Note: the PDK is modified. The flow below ran on ASAP7 with modified .lib files, in which the cells' delays, pin capacitances and power were randomly rescaled. The results are therefore not those of the original ASAP7. The other PDK files (.lef, .gds, wire RC) are unchanged.

===== config.mk =====
export PLATFORM = asap7
export DESIGN_NAME = signdet_frame_sched
export DESIGN_NICKNAME = d
export VERILOG_FILES = /design/src/rtl/signdet_frame_sched.sv
export SDC_FILE = /design/constraint.sdc
export NUM_CORES = 1
export LEC_CHECK = 0
export BC_NLDM_LIB_FILES = /design/modified/asap7sc7p5t_AO_RVT_FF_nldm_211120.lib /design/modified/asap7sc7p5t_INVBUF_RVT_FF_nldm_220122.lib /design/modified/asap7sc7p5t_OA_RVT_FF_nldm_211120.lib /design/modified/asap7sc7p5t_SIMPLE_RVT_FF_nldm_211120.lib /design/modified/asap7sc7p5t_SEQ_RVT_FF_nldm_220123.lib
export BUFFER_PORTS_ARGS = -buffer_cell BUFx2_ASAP7_75t_R
export CAP_MARGIN = 20
export CELL_PAD_IN_SITES_DETAIL_PLACEMENT = 1
export CELL_PAD_IN_SITES_GLOBAL_PLACEMENT = 1
export CORE_MARGIN = 3
export CORE_UTILIZATION = 40
export CORNER = BC
export CTS_CLUSTER_SIZE = 40
export DETAILED_ROUTE_END_ITERATION = 6
export HOLD_SLACK_MARGIN = 6.0
export PLACE_DENSITY = 0.83
export RECOVER_POWER = 25
export SYNTH_ARGS = -nofsm -noshare
export SYNTH_HDL_FRONTEND = slang
export SYNTH_SLANG_ARGS = --single-unit

===== constraint.sdc =====
# times in ps, capacitances in fF
create_clock -name clk -period 160 [get_ports clk]
set_input_delay 16 -clock clk [delete_from_list [all_inputs] [get_ports clk]]
set_output_delay 16 -clock clk [all_outputs]
set_load 1 [all_outputs]

===== src/rtl/signdet_frame_sched.sv =====
// Frame scheduler for the gesture-classifier engine: decimates camera frames, runs the
// engine with a timeout guard and hands each result to the decision filter as one strobe.
module signdet_frame_sched #(
  parameter int unsigned FRAME_DIV   = 4,
  parameter int unsigned TIMEOUT_CYC = 60000,
  parameter bit          SKIP_ON_DET = 1'b1,
  parameter logic [4:0]  NOGEST_IDX  = 5'd9
) (
  input  logic        clk,
  input  logic        resetn,
  input  logic        i_enable,
  input  logic        i_frame_rdy,
  input  logic        i_det_vld,
  output logic        o_eng_start,
  input  logic        i_eng_done,
  input  logic [4:0]  i_eng_idx,
  input  logic [15:0] i_eng_diff,
  output logic [4:0]  o_max_idx,
  output logic [15:0] o_diff,
  output logic        o_validp,
  output logic        o_busy,
  output logic        o_timeout,
  output logic [7:0]  o_drop_cnt,
  output logic [2:0]  o_dbg_state
);

  // Engine handshake: o_eng_start is a one-cycle request; the engine answers with a
  // one-cycle i_eng_done carrying i_eng_idx/i_eng_diff, honoured only while in RUN.
  // The result leaves as a one-cycle o_validp with o_max_idx/o_diff held until the next one.
  typedef enum logic [2:0] {
    S_IDLE  = 3'd0,
    S_ARMED = 3'd1,
    S_START = 3'd2,
    S_RUN   = 3'd3,
    S_EMIT  = 3'd4
  } state_t;

  localparam logic [3:0]  DIV_LAST = 4'(FRAME_DIV - 1);
  localparam logic [15:0] TMR_LOAD = 16'(TIMEOUT_CYC - 1);

  state_t      state, state_nxt;
  logic [3:0]  div_cnt, div_nxt;
  logic [15:0] timer, timer_nxt;
  logic        valid_frame;
  logic        load_done;
  logic        load_tmo;
  logic        engine_owned;

  assign valid_frame  = i_frame_rdy && !(SKIP_ON_DET && i_det_vld);
  assign engine_owned = (state == S_START) || (state == S_RUN) || (state == S_EMIT);

  always_comb begin
    state_nxt = state;
    div_nxt   = div_cnt;
    timer_nxt = timer;
    load_done = 1'b0;
    load_tmo  = 1'b0;
    case (state)
      S_IDLE: begin
        if (i_enable) state_nxt = S_ARMED;
      end
      S_ARMED: begin
        // Disable wins over a frame arriving in the same cycle.
        if (!i_enable) begin
          state_nxt = S_IDLE;
          div_nxt   = '0;
        end else if (valid_frame) begin
          if (div_cnt == DIV_LAST) begin
            div_nxt   = '0;
            state_nxt = S_START;
          end else begin
            div_nxt = div_cnt + 4'd1;
          end
        end
      end
      S_START: begin
        timer_nxt = TMR_LOAD;
        state_nxt = S_RUN;
      end
      S_RUN: begin
        // A done landing on the last timer cycle still counts as a real result.
        if (i_eng_done) begin
          load_done = 1'b1;
          state_nxt = S_EMIT;
        end else if (timer == 16'd0) begin
          load_tmo  = 1'b1;
          state_nxt = S_EMIT;
        end else begin
          timer_nxt = timer - 16'd1;
        end
      end
      S_EMIT: begin
        state_nxt = i_enable ? S_ARMED : S_IDLE;
      end
      default: state_nxt = S_IDLE;
    endcase
  end

  always_ff @(posedge clk or negedge resetn) begin
    if (!resetn) begin
      state      <= S_IDLE;
      div_cnt    <= '0;
      timer      <= '0;
      o_max_idx  <= NOGEST_IDX;
      o_diff     <= '0;
      o_timeout  <= 1'b0;
      o_drop_cnt <= '0;
    end else begin
      state     <= state_nxt;
      div_cnt   <= div_nxt;
      timer     <= timer_nxt;
      o_timeout <= load_tmo;
      if (load_done) begin
        o_max_idx <= i_eng_idx;
        o_diff    <= i_eng_diff;
      end else if (load_tmo) begin
        o_max_idx <= NOGEST_IDX;
        o_diff    <= 16'd0;
      end
      if (valid_frame && engine_owned && (o_drop_cnt != 8'hFF)) begin
        o_drop_cnt <= o_drop_cnt + 8'd1;
      end
    end
  end

  assign o_eng_start = (state == S_START);
  assign o_validp    = (state == S_EMIT);
  assign o_busy      = (state == S_START) || (state == S_RUN);
  assign o_dbg_state = state;

endmodule


===== asap7_excerpts/config.mk =====
# Some lines of asap7/config.mk
# The design's config.mk overrides what is set with ?=.
export DONT_USE_CELLS          = *x1p*_ASAP7* *xp*_ASAP7*
export DONT_USE_CELLS          += SDF* ICG*
export PLACE_DENSITY ?= 0.60
export MIN_ROUTING_LAYER       ?= M2
export MIN_CLK_ROUTING_LAYER   ?= M4
export MAX_ROUTING_LAYER       ?= M7

===== asap7_excerpts/tech.lef =====
# Some lines of asap7/lef/asap7_tech_1x_201209.lef
LAYER M2
  TYPE ROUTING ;
  DIRECTION HORIZONTAL ;
  WIDTH 0.018 ;
  PITCH 0.045 0.036 ;
END M2
LAYER M3
  TYPE ROUTING ;
  DIRECTION VERTICAL ;
  PITCH 0.036 ;
  WIDTH 0.018 ;
END M3
LAYER M4
  TYPE ROUTING ;
  DIRECTION HORIZONTAL ;
  PITCH 0.048 ;
  WIDTH 0.024 ;
END M4
LAYER M5
  TYPE ROUTING ;
  DIRECTION VERTICAL ;
  PITCH 0.048 ;
  WIDTH 0.024 ;
END M5
LAYER M6
  TYPE ROUTING ;
  DIRECTION HORIZONTAL ;
  PITCH 0.064 ;
  WIDTH 0.032 ;
END M6
LAYER M7
  TYPE ROUTING ;
  DIRECTION VERTICAL ;
  PITCH 0.064 ;
  WIDTH 0.032 ;
  TYPE ROUTING ;
  DIRECTION VERTICAL ;
END M7
# Some lines of asap7/lef/asap7sc7p5t_28_R_1x_220121a.lef
SITE asap7sc7p5t
  CLASS CORE ;
  SIZE 0.054 BY 0.270 ;
END asap7sc7p5t

===== asap7_excerpts/setRC.tcl =====
# Some lines of asap7/setRC.tcl
# Resistance in kohm and capacitance in fF, per um of wire. Final timing uses extracted values instead.
set_layer_rc -layer M2 -resistance 4.62311E-02 -capacitance 1.84542E-01
set_layer_rc -layer M3 -resistance 3.63251E-02 -capacitance 1.53955E-01
set_layer_rc -layer M4 -resistance 2.03083E-02 -capacitance 1.89434E-01
set_layer_rc -layer M5 -resistance 1.93005E-02 -capacitance 1.71593E-01
set_layer_rc -layer M6 -resistance 1.18619E-02 -capacitance 1.76146E-01
set_layer_rc -layer M7 -resistance 1.25311E-02 -capacitance 1.47030E-01
set_wire_rc -signal -resistance 3.23151E-02 -capacitance 1.73323E-01
set_wire_rc -clock -resistance 5.13971E-02 -capacitance 1.44549E-01

===== asap7_excerpts/modified/cells.lib =====
/* Modified .lib (not the original ASAP7 values) */
/* Excerpt of the modified library that the flow read. It holds, for a selection of cell families,
   the type with the most total area after synthesis (run 1). It also covers part of the worst setup
   path after synthesis (run 1). Delay tables are given for some arcs of that path, cut to the rows
   and columns near its slews and loads. Of an arc's conditions, only those that set its delay on
   the path are kept. Further tables are examples, with their first few index points only. Units and
   nominal conditions, the same in each file, are given once. Everything else is left out. */
/* /design/modified/asap7sc7p5t_AO_RVT_FF_nldm_211120.lib (modified) */
library (asap7sc7p5t_AO_RVT_FF_nldm_211120) {
  delay_model : table_lookup;
  capacitive_load_unit (1,ff);
  leakage_power_unit : "1pW";
  time_unit : "1ps";
  voltage_unit : "1V";
  nom_voltage : 0.77;
  lu_table_template (delay_template_7x7_x1) {
    variable_1 : input_net_transition;
    variable_2 : total_output_net_capacitance;
  }
  power_lut_template (power_template_7x7_x1) {
    variable_1 : input_transition_time;
    variable_2 : total_output_net_capacitance;
  }
  cell (AO32x1_ASAP7_75t_R) {
    area : 0.11664;
    leakage_power () {
      value : 66.4604;
    }
    pin (Y) {
      direction : output;
      function : "(A1 * A2 * A3) + (B1 * B2)";
      timing () {
        related_pin : "A1";
        timing_sense : positive_unate;
        timing_type : combinational;
        cell_rise (delay_template_7x7_x1) {
          index_1 ("5, 10, 20");
          index_2 ("0.72, 1.44");
          values ( \
            "11.1904, 12.9763", \
            "12.094, 13.8759", \
            "13.9106, 15.6895" \
          );
        }
      }
      internal_power () {
        related_pin : "B2";
        when : "(!A1 * !A2 * !A3 * B1)";
        rise_power (power_template_7x7_x1) {
          index_1 ("5, 10");
          index_2 ("0.72, 1.44, 2.88");
          values ( \
            "0.121018, 0.125421, 0.130417", \
            "0.117574, 0.121669, 0.126627" \
          );
        }
      }
    }
    pin (A1) {
      direction : input;
      capacitance : 0.550374;
    }
    pin (A2) {
      direction : input;
      capacitance : 0.46504;
    }
    pin (A3) {
      direction : input;
      capacitance : 0.512274;
    }
    pin (B1) {
      direction : input;
      capacitance : 0.48105;
    }
    pin (B2) {
      direction : input;
      capacitance : 0.438658;
    }
  }
}
/* /design/modified/asap7sc7p5t_INVBUF_RVT_FF_nldm_220122.lib (modified) */
library (asap7sc7p5t_INVBUF_RVT_FF_nldm_211120) {
  lu_table_template (delay_template_7x7_x1) {
    variable_1 : input_net_transition;
    variable_2 : total_output_net_capacitance;
  }
  power_lut_template (power_template_7x7_x1) {
    variable_1 : input_transition_time;
    variable_2 : total_output_net_capacitance;
  }
  cell (BUFx2_ASAP7_75t_R) {
    area : 0.0729;
    leakage_power () {
      value : 64.3642;
    }
    pin (Y) {
      direction : output;
      function : "A";
    }
    pin (A) {
      direction : input;
      capacitance : 0.623205;
    }
  }
  cell (BUFx6f_ASAP7_75t_R) {
    area : 0.1458;
    pin (Y) {
      direction : output;
      function : "A";
      timing () {
        related_pin : "A";
        timing_sense : positive_unate;
        timing_type : combinational;
        cell_fall (delay_template_7x7_x1) {
          index_1 ("5, 10");
          index_2 ("2.88, 5.76");
          values ( \
            "12.2452, 13.9576", \
            "14.0334, 15.7333" \
          );
        }
      }
    }
    pin (A) {
      direction : input;
      capacitance : 1.43981;
    }
  }
  cell (INVx1_ASAP7_75t_R) {
    area : 0.04374;
    leakage_power () {
      value : 39.7918;
    }
    pin (Y) {
      direction : output;
      function : "!A";
      timing () {
        related_pin : "A";
        timing_sense : negative_unate;
        timing_type : combinational;
        cell_rise (delay_template_7x7_x1) {
          index_1 ("5, 10");
          index_2 ("0.72, 1.44");
          values ( \
            "4.73622, 6.5371", \
            "6.08402, 8.07062" \
          );
        }
      }
      internal_power () {
        related_pin : "A";
        rise_power (power_template_7x7_x1) {
          index_1 ("5, 10");
          index_2 ("0.72, 1.44");
          values ( \
            "0.131136, 0.135058", \
            "0.126261, 0.128622" \
          );
        }
      }
    }
    pin (A) {
      direction : input;
      capacitance : 0.765762;
    }
  }
}
/* /design/modified/asap7sc7p5t_OA_RVT_FF_nldm_211120.lib (modified) */
library (asap7sc7p5t_OA_RVT_FF_nldm_211120) {
  lu_table_template (delay_template_7x7_x1) {
    variable_1 : input_net_transition;
    variable_2 : total_output_net_capacitance;
  }
  cell (OA211x2_ASAP7_75t_R) {
    area : 0.11664;
    leakage_power () {
      value : 106.574;
    }
    pin (Y) {
      direction : output;
      function : "(A1 * B * C) + (A2 * B * C)";
      timing () {
        related_pin : "C";
        timing_sense : positive_unate;
        timing_type : combinational;
        when : "(A1 * A2 * B)";
        cell_fall (delay_template_7x7_x1) {
          index_1 ("5, 10");
          index_2 ("1.44, 2.88");
          values ( \
            "20.0863, 22.2356", \
            "21.2162, 23.3753" \
          );
        }
      }
    }
    pin (A1) {
      direction : input;
      capacitance : 0.541166;
    }
    pin (A2) {
      direction : input;
      capacitance : 0.570419;
    }
    pin (B) {
      direction : input;
      capacitance : 0.437017;
    }
    pin (C) {
      direction : input;
      capacitance : 0.447261;
    }
  }
}
/* /design/modified/asap7sc7p5t_SIMPLE_RVT_FF_nldm_211120.lib (modified) */
library (asap7sc7p5t_SIMPLE_RVT_FF_nldm_250407) {
  lu_table_template (delay_template_7x7) {
    variable_1 : input_net_transition;
    variable_2 : total_output_net_capacitance;
  }
  cell (AND3x2_ASAP7_75t_R) {
    area : 0.10206;
    pin (Y) {
      direction : output;
      function : "(A * B * C)";
      timing () {
        related_pin : "C";
        timing_sense : positive_unate;
        timing_type : combinational;
        cell_fall (delay_template_7x7) {
          index_1 ("5, 10");
          index_2 ("2.88, 5.76, 11.52");
          values ( \
            "11.9135, 14.8068, 20.1723", \
            "13.2516, 16.15, 21.5257" \
          );
        }
      }
    }
    pin (A) {
      direction : input;
      capacitance : 0.614878;
    }
    pin (B) {
      direction : input;
      capacitance : 0.575595;
    }
    pin (C) {
      direction : input;
      capacitance : 0.606787;
    }
  }
  cell (AND5x1_ASAP7_75t_R) {
    area : 0.11664;
    cell_leakage_power : 38.1206;
    leakage_power () {
      value : 38.1206;
    }
    pin (Y) {
      direction : output;
      function : "(A * B * C * D * E)";
    }
    pin (A) {
      direction : input;
      capacitance : 0.531834;
    }
    pin (B) {
      direction : input;
      capacitance : 0.489777;
    }
    pin (C) {
      direction : input;
      capacitance : 0.488448;
    }
    pin (D) {
      direction : input;
      capacitance : 0.488146;
    }
    pin (E) {
      direction : input;
      capacitance : 0.526781;
    }
  }
  cell (NAND2x1_ASAP7_75t_R) {
    area : 0.08748;
    cell_leakage_power : 59.1485;
    leakage_power () {
      value : 59.1485;
    }
    pin (Y) {
      direction : output;
      function : "(!A) + (!B)";
      timing () {
        related_pin : "A";
        timing_sense : negative_unate;
        timing_type : combinational;
        cell_rise (delay_template_7x7) {
          index_1 ("5, 10, 20");
          index_2 ("0.72, 1.44, 2.88");
          values ( \
            "8.14269, 10.2451, 14.3318", \
            "9.86368, 11.9786, 16.0931", \
            "12.909, 15.4254, 19.7022" \
          );
        }
      }
    }
    pin (A) {
      direction : input;
      capacitance : 0.949502;
    }
    pin (B) {
      direction : input;
      capacitance : 0.950884;
    }
  }
  cell (NOR2x1_ASAP7_75t_R) {
    area : 0.08748;
    cell_leakage_power : 33.0285;
    leakage_power () {
      value : 33.0285;
    }
    pin (Y) {
      direction : output;
      function : "(!A * !B)";
      timing () {
        related_pin : "A";
        timing_sense : negative_unate;
        timing_type : combinational;
        cell_rise (delay_template_7x7) {
          index_1 ("5, 10");
          index_2 ("0.72, 1.44, 2.88");
          values ( \
            "8.10003, 10.3552, 14.766", \
            "9.55497, 11.8821, 16.315" \
          );
        }
      }
    }
    pin (A) {
      direction : input;
      capacitance : 1.06765;
    }
    pin (B) {
      direction : input;
      capacitance : 1.08211;
    }
  }
  cell (OR3x1_ASAP7_75t_R) {
    area : 0.08748;
    cell_leakage_power : 80.0874;
    leakage_power () {
      value : 80.0874;
    }
    pin (Y) {
      direction : output;
      function : "(A) + (B) + (C)";
    }
    pin (A) {
      direction : input;
      capacitance : 0.777897;
    }
    pin (B) {
      direction : input;
      capacitance : 0.729693;
    }
    pin (C) {
      direction : input;
      capacitance : 0.769059;
    }
  }
  cell (OR4x2_ASAP7_75t_R) {
    area : 0.11664;
    pin (Y) {
      direction : output;
      function : "(A) + (B) + (C) + (D)";
      timing () {
        related_pin : "C";
        timing_sense : positive_unate;
        timing_type : combinational;
        cell_fall (delay_template_7x7) {
          index_1 ("10, 20, 40");
          index_2 ("2.88, 5.76");
          values ( \
            "34.259, 39.3467", \
            "35.9353, 41.0229", \
            "39.2174, 44.3133" \
          );
        }
      }
    }
    pin (A) {
      direction : input;
      capacitance : 0.781774;
    }
    pin (B) {
      direction : input;
      capacitance : 0.730624;
    }
    pin (C) {
      direction : input;
      capacitance : 0.727903;
    }
    pin (D) {
      direction : input;
      capacitance : 0.749361;
    }
  }
  cell (OR5x1_ASAP7_75t_R) {
    area : 0.11664;
    pin (Y) {
      direction : output;
      function : "(A) + (B) + (C) + (D) + (E)";
      timing () {
        related_pin : "E";
        timing_sense : positive_unate;
        timing_type : combinational;
        cell_fall (delay_template_7x7) {
          index_1 ("20, 40");
          index_2 ("0.72, 1.44");
          values ( \
            "32.7844, 35.859", \
            "35.0907, 38.1797" \
          );
        }
      }
    }
    pin (A) {
      direction : input;
      capacitance : 0.675135;
    }
    pin (B) {
      direction : input;
      capacitance : 0.621749;
    }
    pin (C) {
      direction : input;
      capacitance : 0.619364;
    }
    pin (D) {
      direction : input;
      capacitance : 0.619847;
    }
    pin (E) {
      direction : input;
      capacitance : 0.668362;
    }
  }
  cell (TIEHIx1_ASAP7_75t_R) {
    area : 0.04374;
    cell_leakage_power : 0.908088;
    leakage_power () {
      value : 0.908088;
    }
    pin (H) {
      direction : output;
      function : "1";
    }
  }
  cell (XNOR2x1_ASAP7_75t_R) {
    area : 0.17496;
    cell_leakage_power : 143.042;
    leakage_power () {
      value : 143.042;
    }
    pin (Y) {
      direction : output;
      function : "(A * B) + (!A * !B)";
      timing () {
        related_pin : "B";
        timing_sense : non_unate;
        timing_type : combinational;
        cell_rise (delay_template_7x7) {
          index_1 ("5, 10");
          index_2 ("0.72, 1.44");
          values ( \
            "8.01382, 10.09", \
            "9.30631, 11.3698" \
          );
        }
      }
    }
    pin (A) {
      direction : input;
      capacitance : 1.83253;
    }
    pin (B) {
      direction : input;
      capacitance : 1.85217;
    }
  }
}
/* /design/modified/asap7sc7p5t_SEQ_RVT_FF_nldm_220123.lib (modified) */
library (asap7sc7p5t_SEQ_RVT_FF_nldm_220123) {
  lu_table_template (delay_template_7x7) {
    variable_1 : input_net_transition;
    variable_2 : total_output_net_capacitance;
  }
  power_lut_template (passive_power_template_7x1) {
    variable_1 : input_transition_time;
  }
  cell (DFFASRHQNx1_ASAP7_75t_R) {
    area : 0.37908;
    leakage_power () {
      value : 152.537;
    }
    pin (QN) {
      direction : output;
      function : "IQN";
      timing () {
        related_pin : "CLK";
        timing_sense : non_unate;
        timing_type : rising_edge;
        cell_fall (delay_template_7x7) {
          index_1 ("5, 10");
          index_2 ("2.88, 5.76, 11.52");
          values ( \
            "34.1323, 41.1646, 52.5058", \
            "35.255, 42.2852, 53.6259" \
          );
        }
      }
    }
    pin (CLK) {
      direction : input;
      capacitance : 0.447805;
      internal_power () {
        when : "(!D * !RESETN * !SETN * !QN)";
        rise_power (passive_power_template_7x1) {
          index_1 ("5, 10, 20");
          values ( \
            "0.31443, 0.30988, 0.305474" \
          );
        }
      }
    }
    pin (D) {
      direction : input;
      capacitance : 0.554852;
    }
    pin (RESETN) {
      direction : input;
      capacitance : 0.714589;
    }
    pin (SETN) {
      direction : input;
      capacitance : 1.03637;
    }
    ff (IQN,IQNN) {
      clear : "!SETN";
      clocked_on : "CLK";
      next_state : "!D";
      preset : "!RESETN";
    }
  }
}

Results with the modified .lib:
Use of the excerpt's cells after synthesis (run 1).
Instances and area: DFFASRHQNx1 (number 53, total area 20.091 µm²); AO32x1 (number 21, total area 2.449 µm²); INVx1 (number 54, total area 2.362 µm²); OA211x2 (number 10, total area 1.166 µm²); NAND2x1 (number 12, total area 1.050 µm²); BUFx2 (number 14, total area 1.021 µm²); NOR2x1 (number 11, total area 0.962 µm²); AND5x1 (number 8, total area 0.933 µm²); OR3x1 (number 8, total area 0.700 µm²); OR5x1 (number 6, total area 0.700 µm²); OR4x2 (number 2, total area 0.233 µm²); XNOR2x1 (number 1, total area 0.175 µm²); BUFx6f (number 1, total area 0.146 µm²); AND3x2 (number 1, total area 0.102 µm²); TIEHIx1 (number 1, total area 0.044 µm²); types not in the excerpt (20) (number 81, total area 8.908 µm²); total (number 284, total area 41.043 µm²).

Slew, load and delay along the worst setup path after synthesis (run 1). OpenSTA, ideal clock, no wires.

Kind: flip-flop to flip-flop. Launch clock arrival: 0.0 ps.

Arcs: DFFASRHQNx1 (timing arc CLK->QN, edges rise->fall, input slew 0.0 ps, load 4.05 fF, arc delay 35.9 ps); OR4x2 (timing arc C->Y, edges fall->fall, input slew 23.7 ps, load 4.91 fF, arc delay 40.1 ps); OR5x1 (timing arc E->Y, edges fall->fall, input slew 20.5 ps, load 0.44 fF, arc delay 31.6 ps); OA211x2 (timing arc C->Y, edges fall->fall, input slew 9.6 ps, load 1.44 fF, arc delay 21.1 ps); BUFx6f (timing arc A->Y, edges fall->fall, input slew 8.3 ps, load 4.62 fF, arc delay 14.5 ps); AND3x2 (timing arc C->Y, edges fall->fall, input slew 7.7 ps, load 2.92 fF, arc delay 12.7 ps); XNOR2x1 (timing arc B->Y, edges fall->rise, input slew 7.9 ps, load 0.55 fF, arc delay 8.3 ps).

Data arrival time: 164.2 ps. Data required time: 148.8 ps. Setup slack: -15.4 ps.

Results with the modified .lib:
==> results.tsv, run 1 <==
stage	metric	value	unit
setup_path	crit_path_top_delay_cell	DFFASRHQNx1	
setup_path	critPathKind	reg -> reg	
global_route	grt_overflow	0	
power	p_sw_share	38.3	%
yosys	synth_area	41.0	sq um
routing	wl_m2	501	microns
floorplanning	die_h	16.1	microns
setup_path	worst-path-max-fanout	19	
cells_and_area	final_util	59.4	%
place	dp_hpwl	819	microns
floorplanning	die_w	16.1	microns
sta	rsz0062_at_grt	true	
cts	clock_latency	46	ps
setup_path	worst_ep_arrival_time	197	ps
yosys	ys_warn_count	1	
sta	clock-skew-final	5.56	ps
power	combPwrFrac	54.9	%
yosys	postSynthAreaPerCell	0.145	sq um
sta	hold_viol	0	
worst_hold_path	hp-class	in -> reg	
power	p_seq_share	33.4	%
global_route	grtUsagem2	12.4	%
sta	fmax	6270	MHz
setup_path	cp-end-kind	flop	
sta	setup_slack	0.504	ps
cells_and_area	n_antenna_cell	0	
place	portBuffers	62	
yosys	synth_cell_type_count	35	
global_route	grtUsageTotal	5.48	%
yosys	synth-xor-area-share	1.21	%
cts	cts-root-buf	BUFx2	
cells_and_area	syn_to_final_growth	42.0	%
cts	cts.clk_slew.worst_paths	37	ps
yosys	yosys-top-cells-area	DFFASRHQNx1 (49%), AO32x1 (6.0%), INVx1 (5.8%)	
routing	vias_per_cell	6.60	
routing	dr_wl_m4	116	microns
setup_path	critPathMaxStageDelay	45	ps
sta	setup-tns-final	0	ps
routing	ant_nets	0	
place	place.gp.congestion	0.560	
power	p_per_area	41500	nW/um^2
job	maxCapViolations	0	
cells_and_area	nets	518	
yosys	synth-simple-area-share	18.4	%
place	place_ws	3.25	ps
global_route	grt_pass1_wl	1.90	mm
setup_path	required	197	ps
sta	maxSlewViolCount	0	
setup_path	start_kind	flop	
global_route	grt_pass1_vias	3474	
cts	cts_buffers	5	
yosys	synth_comb_area_leader	compound AO/OA/AOI/OAI gates	
global_route	gr-usage-m4	1.98	%
routing	wire_per_inst	2.23	microns
yosys	synth_top_cell_by_area	DFFASRHQNx1	
setup_path	path_cells	BUFx3 -> AND3x1 -> BUFx6f -> AND2x2 -> AOI22x1	
yosys	synth-compound-area-share	22.0	%
yosys	synth_cells	284	
sta	worstMarginPinSlew	171	ps
power	total_power	0.00242	W
setup_path	critPathTopFamily	buffers and inverters	
sta	final-setup-viol-count	0	
power	clockPowerShare	11.7	%
yosys	synthAdderAreaFrac	0	%
routing	vias	3720	
yosys	yosys_register_bits	53	
sta	period_minus_slack	159	ps
cts	cts_tree	built	
floorplanning	row_count	36	
status	status	complete, no violations	
routing	drc	0	
global_route	grt.busiest_layer	M2	
power	power.switching	0.000926	W
setup_path	path_buf_inv	2	
cts	cts.htree.levels	2	
floorplanning	start_util	41.8	%
floorplanning	die_area	260	sq um
cts	cts.sinks	53	
sta	slew_headroom	46.4	%
floorplanning	boundaryPins	63	
routing	drt_iter0_markers	70	
routing	wl_m3	620	microns
yosys	yosysTopAreaCellShare	49.0	%
floorplanning	core	98.2	sq um
power	p_int	0.00149	W
global_route	grt_max_degree	54	
routing	first_pass_iters	4	
power	p_leak	23.7	nW
routing	finalWirelength	1.26	mm
cts	clk_path_buf_depth	2	
global_route	use_m3	11.2	%
cells_and_area	drive_gt1_share	42.7	%
sta	fin_crit_sh	99.7	%
power	peakVddDrop	0.0124	V
yosys	ys_seq_area_share	49.0	%
[layer usage]
layer	share of wire, %	vias to the layer above
M1	-	1367
M2	40	2101
M3	49	226
M4	9.2	26
M5	1.7	0
M6	0	0
M7	0	-
[Yosys cell counts, drive strengths merged]
cell type and instances:
OAI22 2, AOI211 7, AO32 21, AOI21 4
DFFASRHQN 53, AND5 8, INV 55, XOR2 1
NOR3 1, OR5 6, BUF 18, AO221 1
AND3 11, NAND2 12, NOR2 11, OA211 10
XNOR2 2, AO21 18, OR2 2, OR4 5
OAI21 6, AND4 4, OR3 10, NAND3 1
OA21 4, AND2 6, TIEHI 1, AOI22 4
[worst min-delay path: cells and delay by family]
| kind | cells | cell delay, ps |
|---|---|---|
| AO/OA/AOI/OAI | 1 | 11 |
| buffers and inverters | 3 | 37 |
[cell type report]
type | count | area (sq um)
Clock inverter | 1 | 0.0583
Tie cell | 53 | 2.32
Fill cell | 764 | 39.9
Multi-Input combinational cell | 159 | 17.6
Clock buffer | 7 | 0.758
Timing Repair Buffer | 164 | 12.9
Sequential cell | 53 | 20.1
Inverter | 55 | 2.45
Tap cell | 72 | 2.10
[flip-flops by register name (all words and copies together), names as in the netlist]
register,cells
o_dbg_state,3
o_timeout,1
o_diff,16
o_max_idx,5
o_drop_cnt,8
div_cnt,4
timer,16
[final timing paths]
kind / from / cells past startpoint / endpoint / slack, ps
max in group asynchronous: resetn / 4 / o_max_idx[3]$_DFFE_PN1P_ / 60
min: i_eng_diff[14] / 4 / o_diff[14]$_DFFE_PN0P_ / 7
min reg2reg: timer[15]$_DFFE_PN0P_ / 1 / timer[15]$_DFFE_PN0P_ / 29
max reg2reg: o_dbg_state[2]$_DFFE_PN0P_ / 5 / o_max_idx[0]$_DFFE_PN1P_ / 0.5
max: o_dbg_state[2]$_DFFE_PN0P_ / 5 / o_max_idx[0]$_DFFE_PN1P_ / 0.5
min in group asynchronous: resetn / 4 / o_diff[7]$_DFFE_PN0P_ / 45
[power by group through the flow]
stage | logic (W) | clock network [W] | registers, W
after floorplan | 0.000704 | 0 | 0.000859
after global placement | 0.00117 | 0 | 0.000815
after detailed placement | 0.00119 | 0 | 0.000821
after CTS | 0.00126 | 0.000284 | 0.000806
after global routing | 0.00140 | 0.000296 | 0.000819
final | 0.00133 | 0.000283 | 0.000808
[logic make-up after synthesis]
family | after synthesis
flops | 53
buf+inv | 73
other cells | 1
simple gates | 77
compound gates | 77
xor+xnor | 3
[repair_timing]
action | CTS | global route
hold endpoints to repair | 79 | 5
pin swaps | 3 | 7
cloned | 0 | 2
setup endpoints to repair | 3 | 31
resized for setup | 4 | 11
hold buffers | 52 | 5
setup buffers | 3 | 8
[stage by stage]
| stage | instances | cell area, sq um | hold slack [ps] |
|---|---|---|---|
| finish | 564 | 58.3 | 7.33 |
| floorplan | 336 | 43.6 | -2.83 |
| detailed placement | 487 | 51.9 | 27.5 |
| CTS | 550 | 56.9 | 6.02 |
| global route | 564 | 58.3 | 5.48 |
| global placement | 487 | 51.9 | 27.5 |
[layout by cell type (no fill, tap or decap), types with 2 or more instances in the layout]
| cell type | instances |
|---|---|
| BUFx2 | 123 |
| DFFASRHQNx1 | 53 |
| TIEHIx1 | 53 |
| INVx1 | 52 |
| BUFx3 | 43 |
| AO32x1 | 21 |
| AO21x1 | 18 |
| NOR2x1 | 10 |
| NAND2x1 | 10 |
| OA211x2 | 10 |
| AND3x1 | 9 |
| AND5x1 | 8 |
| OR3x1 | 8 |
| AOI211x1 | 7 |
| AND2x2 | 6 |
| OAI21x1 | 6 |
| OR5x1 | 6 |
| AOI21x1 | 5 |
| INVx2 | 4 |
| OA21x2 | 4 |
| AOI22x1 | 4 |
| BUFx6f | 4 |
| NAND2x2 | 3 |
| AND4x1 | 3 |
| OR4x1 | 3 |
| OR4x2 | 2 |
| OR3x4 | 2 |
| OR2x2 | 2 |
| OAI22x1 | 2 |
Note: power is estimated with default switching activity, not from simulation.
==> inputs of run 2 (changes only) <==
Settings changed: REMOVE_ABC_BUFFERS from default to 1.
Results with the modified .lib:
==> results.tsv, run 2 (synthesis results as in run 1) <==
stage	metric	value	unit
sta	maxSlewViolCount	0	
floorplanning	boundaryPins	63	
power	p_leak	23.4	nW
sta	period_minus_slack	159	ps
cells_and_area	n_antenna_cell	0	
setup_path	r2r-start	o_drop_cnt[1]$_DFFE_PN0P_	
cells_and_area	final_common_cell	BUFx2	
cells_and_area	nets	521	
cts	clk_path_buf_depth	2	
sta	slew_headroom	68.9	%
setup_path	r2r_setup_slack	1	ps
sta	fmax	6300	MHz
setup_path	required	197	ps
routing	wl_m2	510	microns
global_route	grt_max_degree	33	
cts	cts_tree	built	
power	peakVddDrop	0.0114	V
job	maxCapViolations	0	
global_route	grt_pass1_wl	1.96	mm
sta	hold_viol	0	
setup_path	critPathKind	reg -> reg	
sta	fin_crit_sh	99.1	%
floorplanning	start_util	41.8	%
global_route	grt_pass1_vias	3482	
sta	clock-skew-final	5.64	ps
place	dp_cells	488	
cells_and_area	drive_gt1_share	43.2	%
setup_path	cp-end-kind	flop	
setup_path	crit-reg2reg-capture	o_drop_cnt[2]$_DFFE_PN0P_	
worst_hold_path	hp-class	in -> async	
cts	cts.htree.levels	2	
setup_path	worst_ep_arrival_time	196	ps
floorplanning	die_h	16.1	microns
floorplanning	row_count	36	
routing	drc	0	
routing	vias	3698	
floorplanning	die_w	16.1	microns
cells_and_area	finalNonFillerCells	567	
cells_and_area	syn_to_final_growth	41.6	%
setup_path	worst-path-max-fanout	5	
setup_path	rr_worst_depth	5	
routing	ant_nets	0	
place	place.gp.congestion	0.528	
routing	wl_m3	674	microns
global_route	grtUsageTotal	5.75	%
sta	worstMarginPinSlew	99.6	ps
cts	clock_latency	46	ps
place	portBuffers	62	
routing	top_layer	M5	
place	dp_hpwl	853	microns
cells_and_area	fill_cells	756	
cells_and_area	final_util	59.2	%
routing	wire_per_inst	2.36	microns
status	status	complete, no violations	
floorplanning	core	98.2	sq um
global_route	grt_overflow	0	
cts	cts-root-buf	BUFx2	
setup_path	start_kind	flop	
sta	rsz0062_at_grt	true	
floorplanning	die_area	260	sq um
power	p_per_area	40900	nW/um^2
cells_and_area	layout_common_cells	BUFx2 (131), DFFASRHQNx1 (53), TIEHIx1 (53)	
cells_and_area	reg_top3	o_diff x16, timer x16, o_drop_cnt x8	
routing	first_pass_iters	4	
cts	cts.clk_slew.worst_paths	35	ps
routing	finalWirelength	1.34	mm
routing	vias_per_cell	6.52	
routing	drt_iter0_markers	97	
routing	dr_wl_m4	121	microns
cts	cts.sinks	53	
cts	cts_buffers	5	
sta	final-setup-viol-count	0	
-- run 2: power breakdown --
group	internal, W	switching (W)
Sequential	0.000687	0.000130
Combinational	0.000681	0.000659
Clock	0.0000592	0.000162
Total	0.00143	0.000950
-- run 2: critical path, stage by stage, from the launching register on --
cell and delay, ps:
DFFASRHQNx1 37, OR4x2 34, OR5x1 28, OA211x2 25, AND3x4 17, XNOR2x1 9
-- run 2: layer usage --
| layer | GRT usage (%) | up-vias |
|---|---|---|
| M1 | - | 1370 |
| M2 | 13.1 | 2058 |
| M3 | 11.8 | 247 |
| M4 | 1.64 | 23 |
| M5 | 1.19 | 0 |
| M6 | 0 | 0 |
| M7 | 0 | - |
-- run 2: metrics by stage --
step                setup TNS, ps  hold slack, ps  cell area [sq um]  total power (W)  setup WS, ps
finish                          0            6.74               58.1          0.00238          1.36
global placement                0            27.4               51.8          0.00201          5.39
global route                -12.2            5.65               58.1          0.00247         -4.55
detailed placement              0            27.3               51.8          0.00204          2.99
CTS                             0            6.07               56.8          0.00232         0.134
floorplan                   -1972           -2.83               41.9          0.00150         -62.7
-- run 2: timing repair --
| action | CTS | global route |
|---|---|---|
| endpoints found under the hold margin | 48 | 11 |
| cloned | 0 | 0 |
| pin swaps | 1 | 5 |
| hold buffers | 54 | 11 |
| setup buffers | 3 | 4 |
| resized for setup | 6 | 10 |
| endpoints found under the setup margin | 3 | 30 |
-- run 2: final cells by class --
| class | count | area [sq um] | share of cell area [%] |
|---|---|---|---|
| clock buffer | 5 | 0.365 | 0.627 |
| multi-input combinational | 157 | 17.4 | 29.9 |
| inverter | 55 | 2.45 | 4.21 |
| tap | 72 | 2.10 | 3.61 |
| tie | 53 | 2.32 | 3.99 |
| sequential | 53 | 20.1 | 34.6 |
| clock inverter | 3 | 0.219 | 0.376 |
| timing repair buffer | 169 | 13.2 | 22.7 |
-- run 2: worst max-delay path by stage --
stage / start / endpoint / slack, ps
after CTS: o_dbg_state[1]$_DFFE_PN0P_ / o_eng_start / 0.1
after global routing: o_dbg_state[1]$_DFFE_PN0P_ / o_eng_start / -5
after detailed placement: o_drop_cnt[3]$_DFFE_PN0P_ / o_drop_cnt[1]$_DFFE_PN0P_ / 3
final: o_drop_cnt[1]$_DFFE_PN0P_ / o_drop_cnt[2]$_DFFE_PN0P_ / 1
after floorplan: o_dbg_state[0]$_DFFE_PN0P_ / o_diff[0]$_DFFE_PN0P_ / -63
after global placement: o_drop_cnt[3]$_DFFE_PN0P_ / o_drop_cnt[1]$_DFFE_PN0P_ / 5
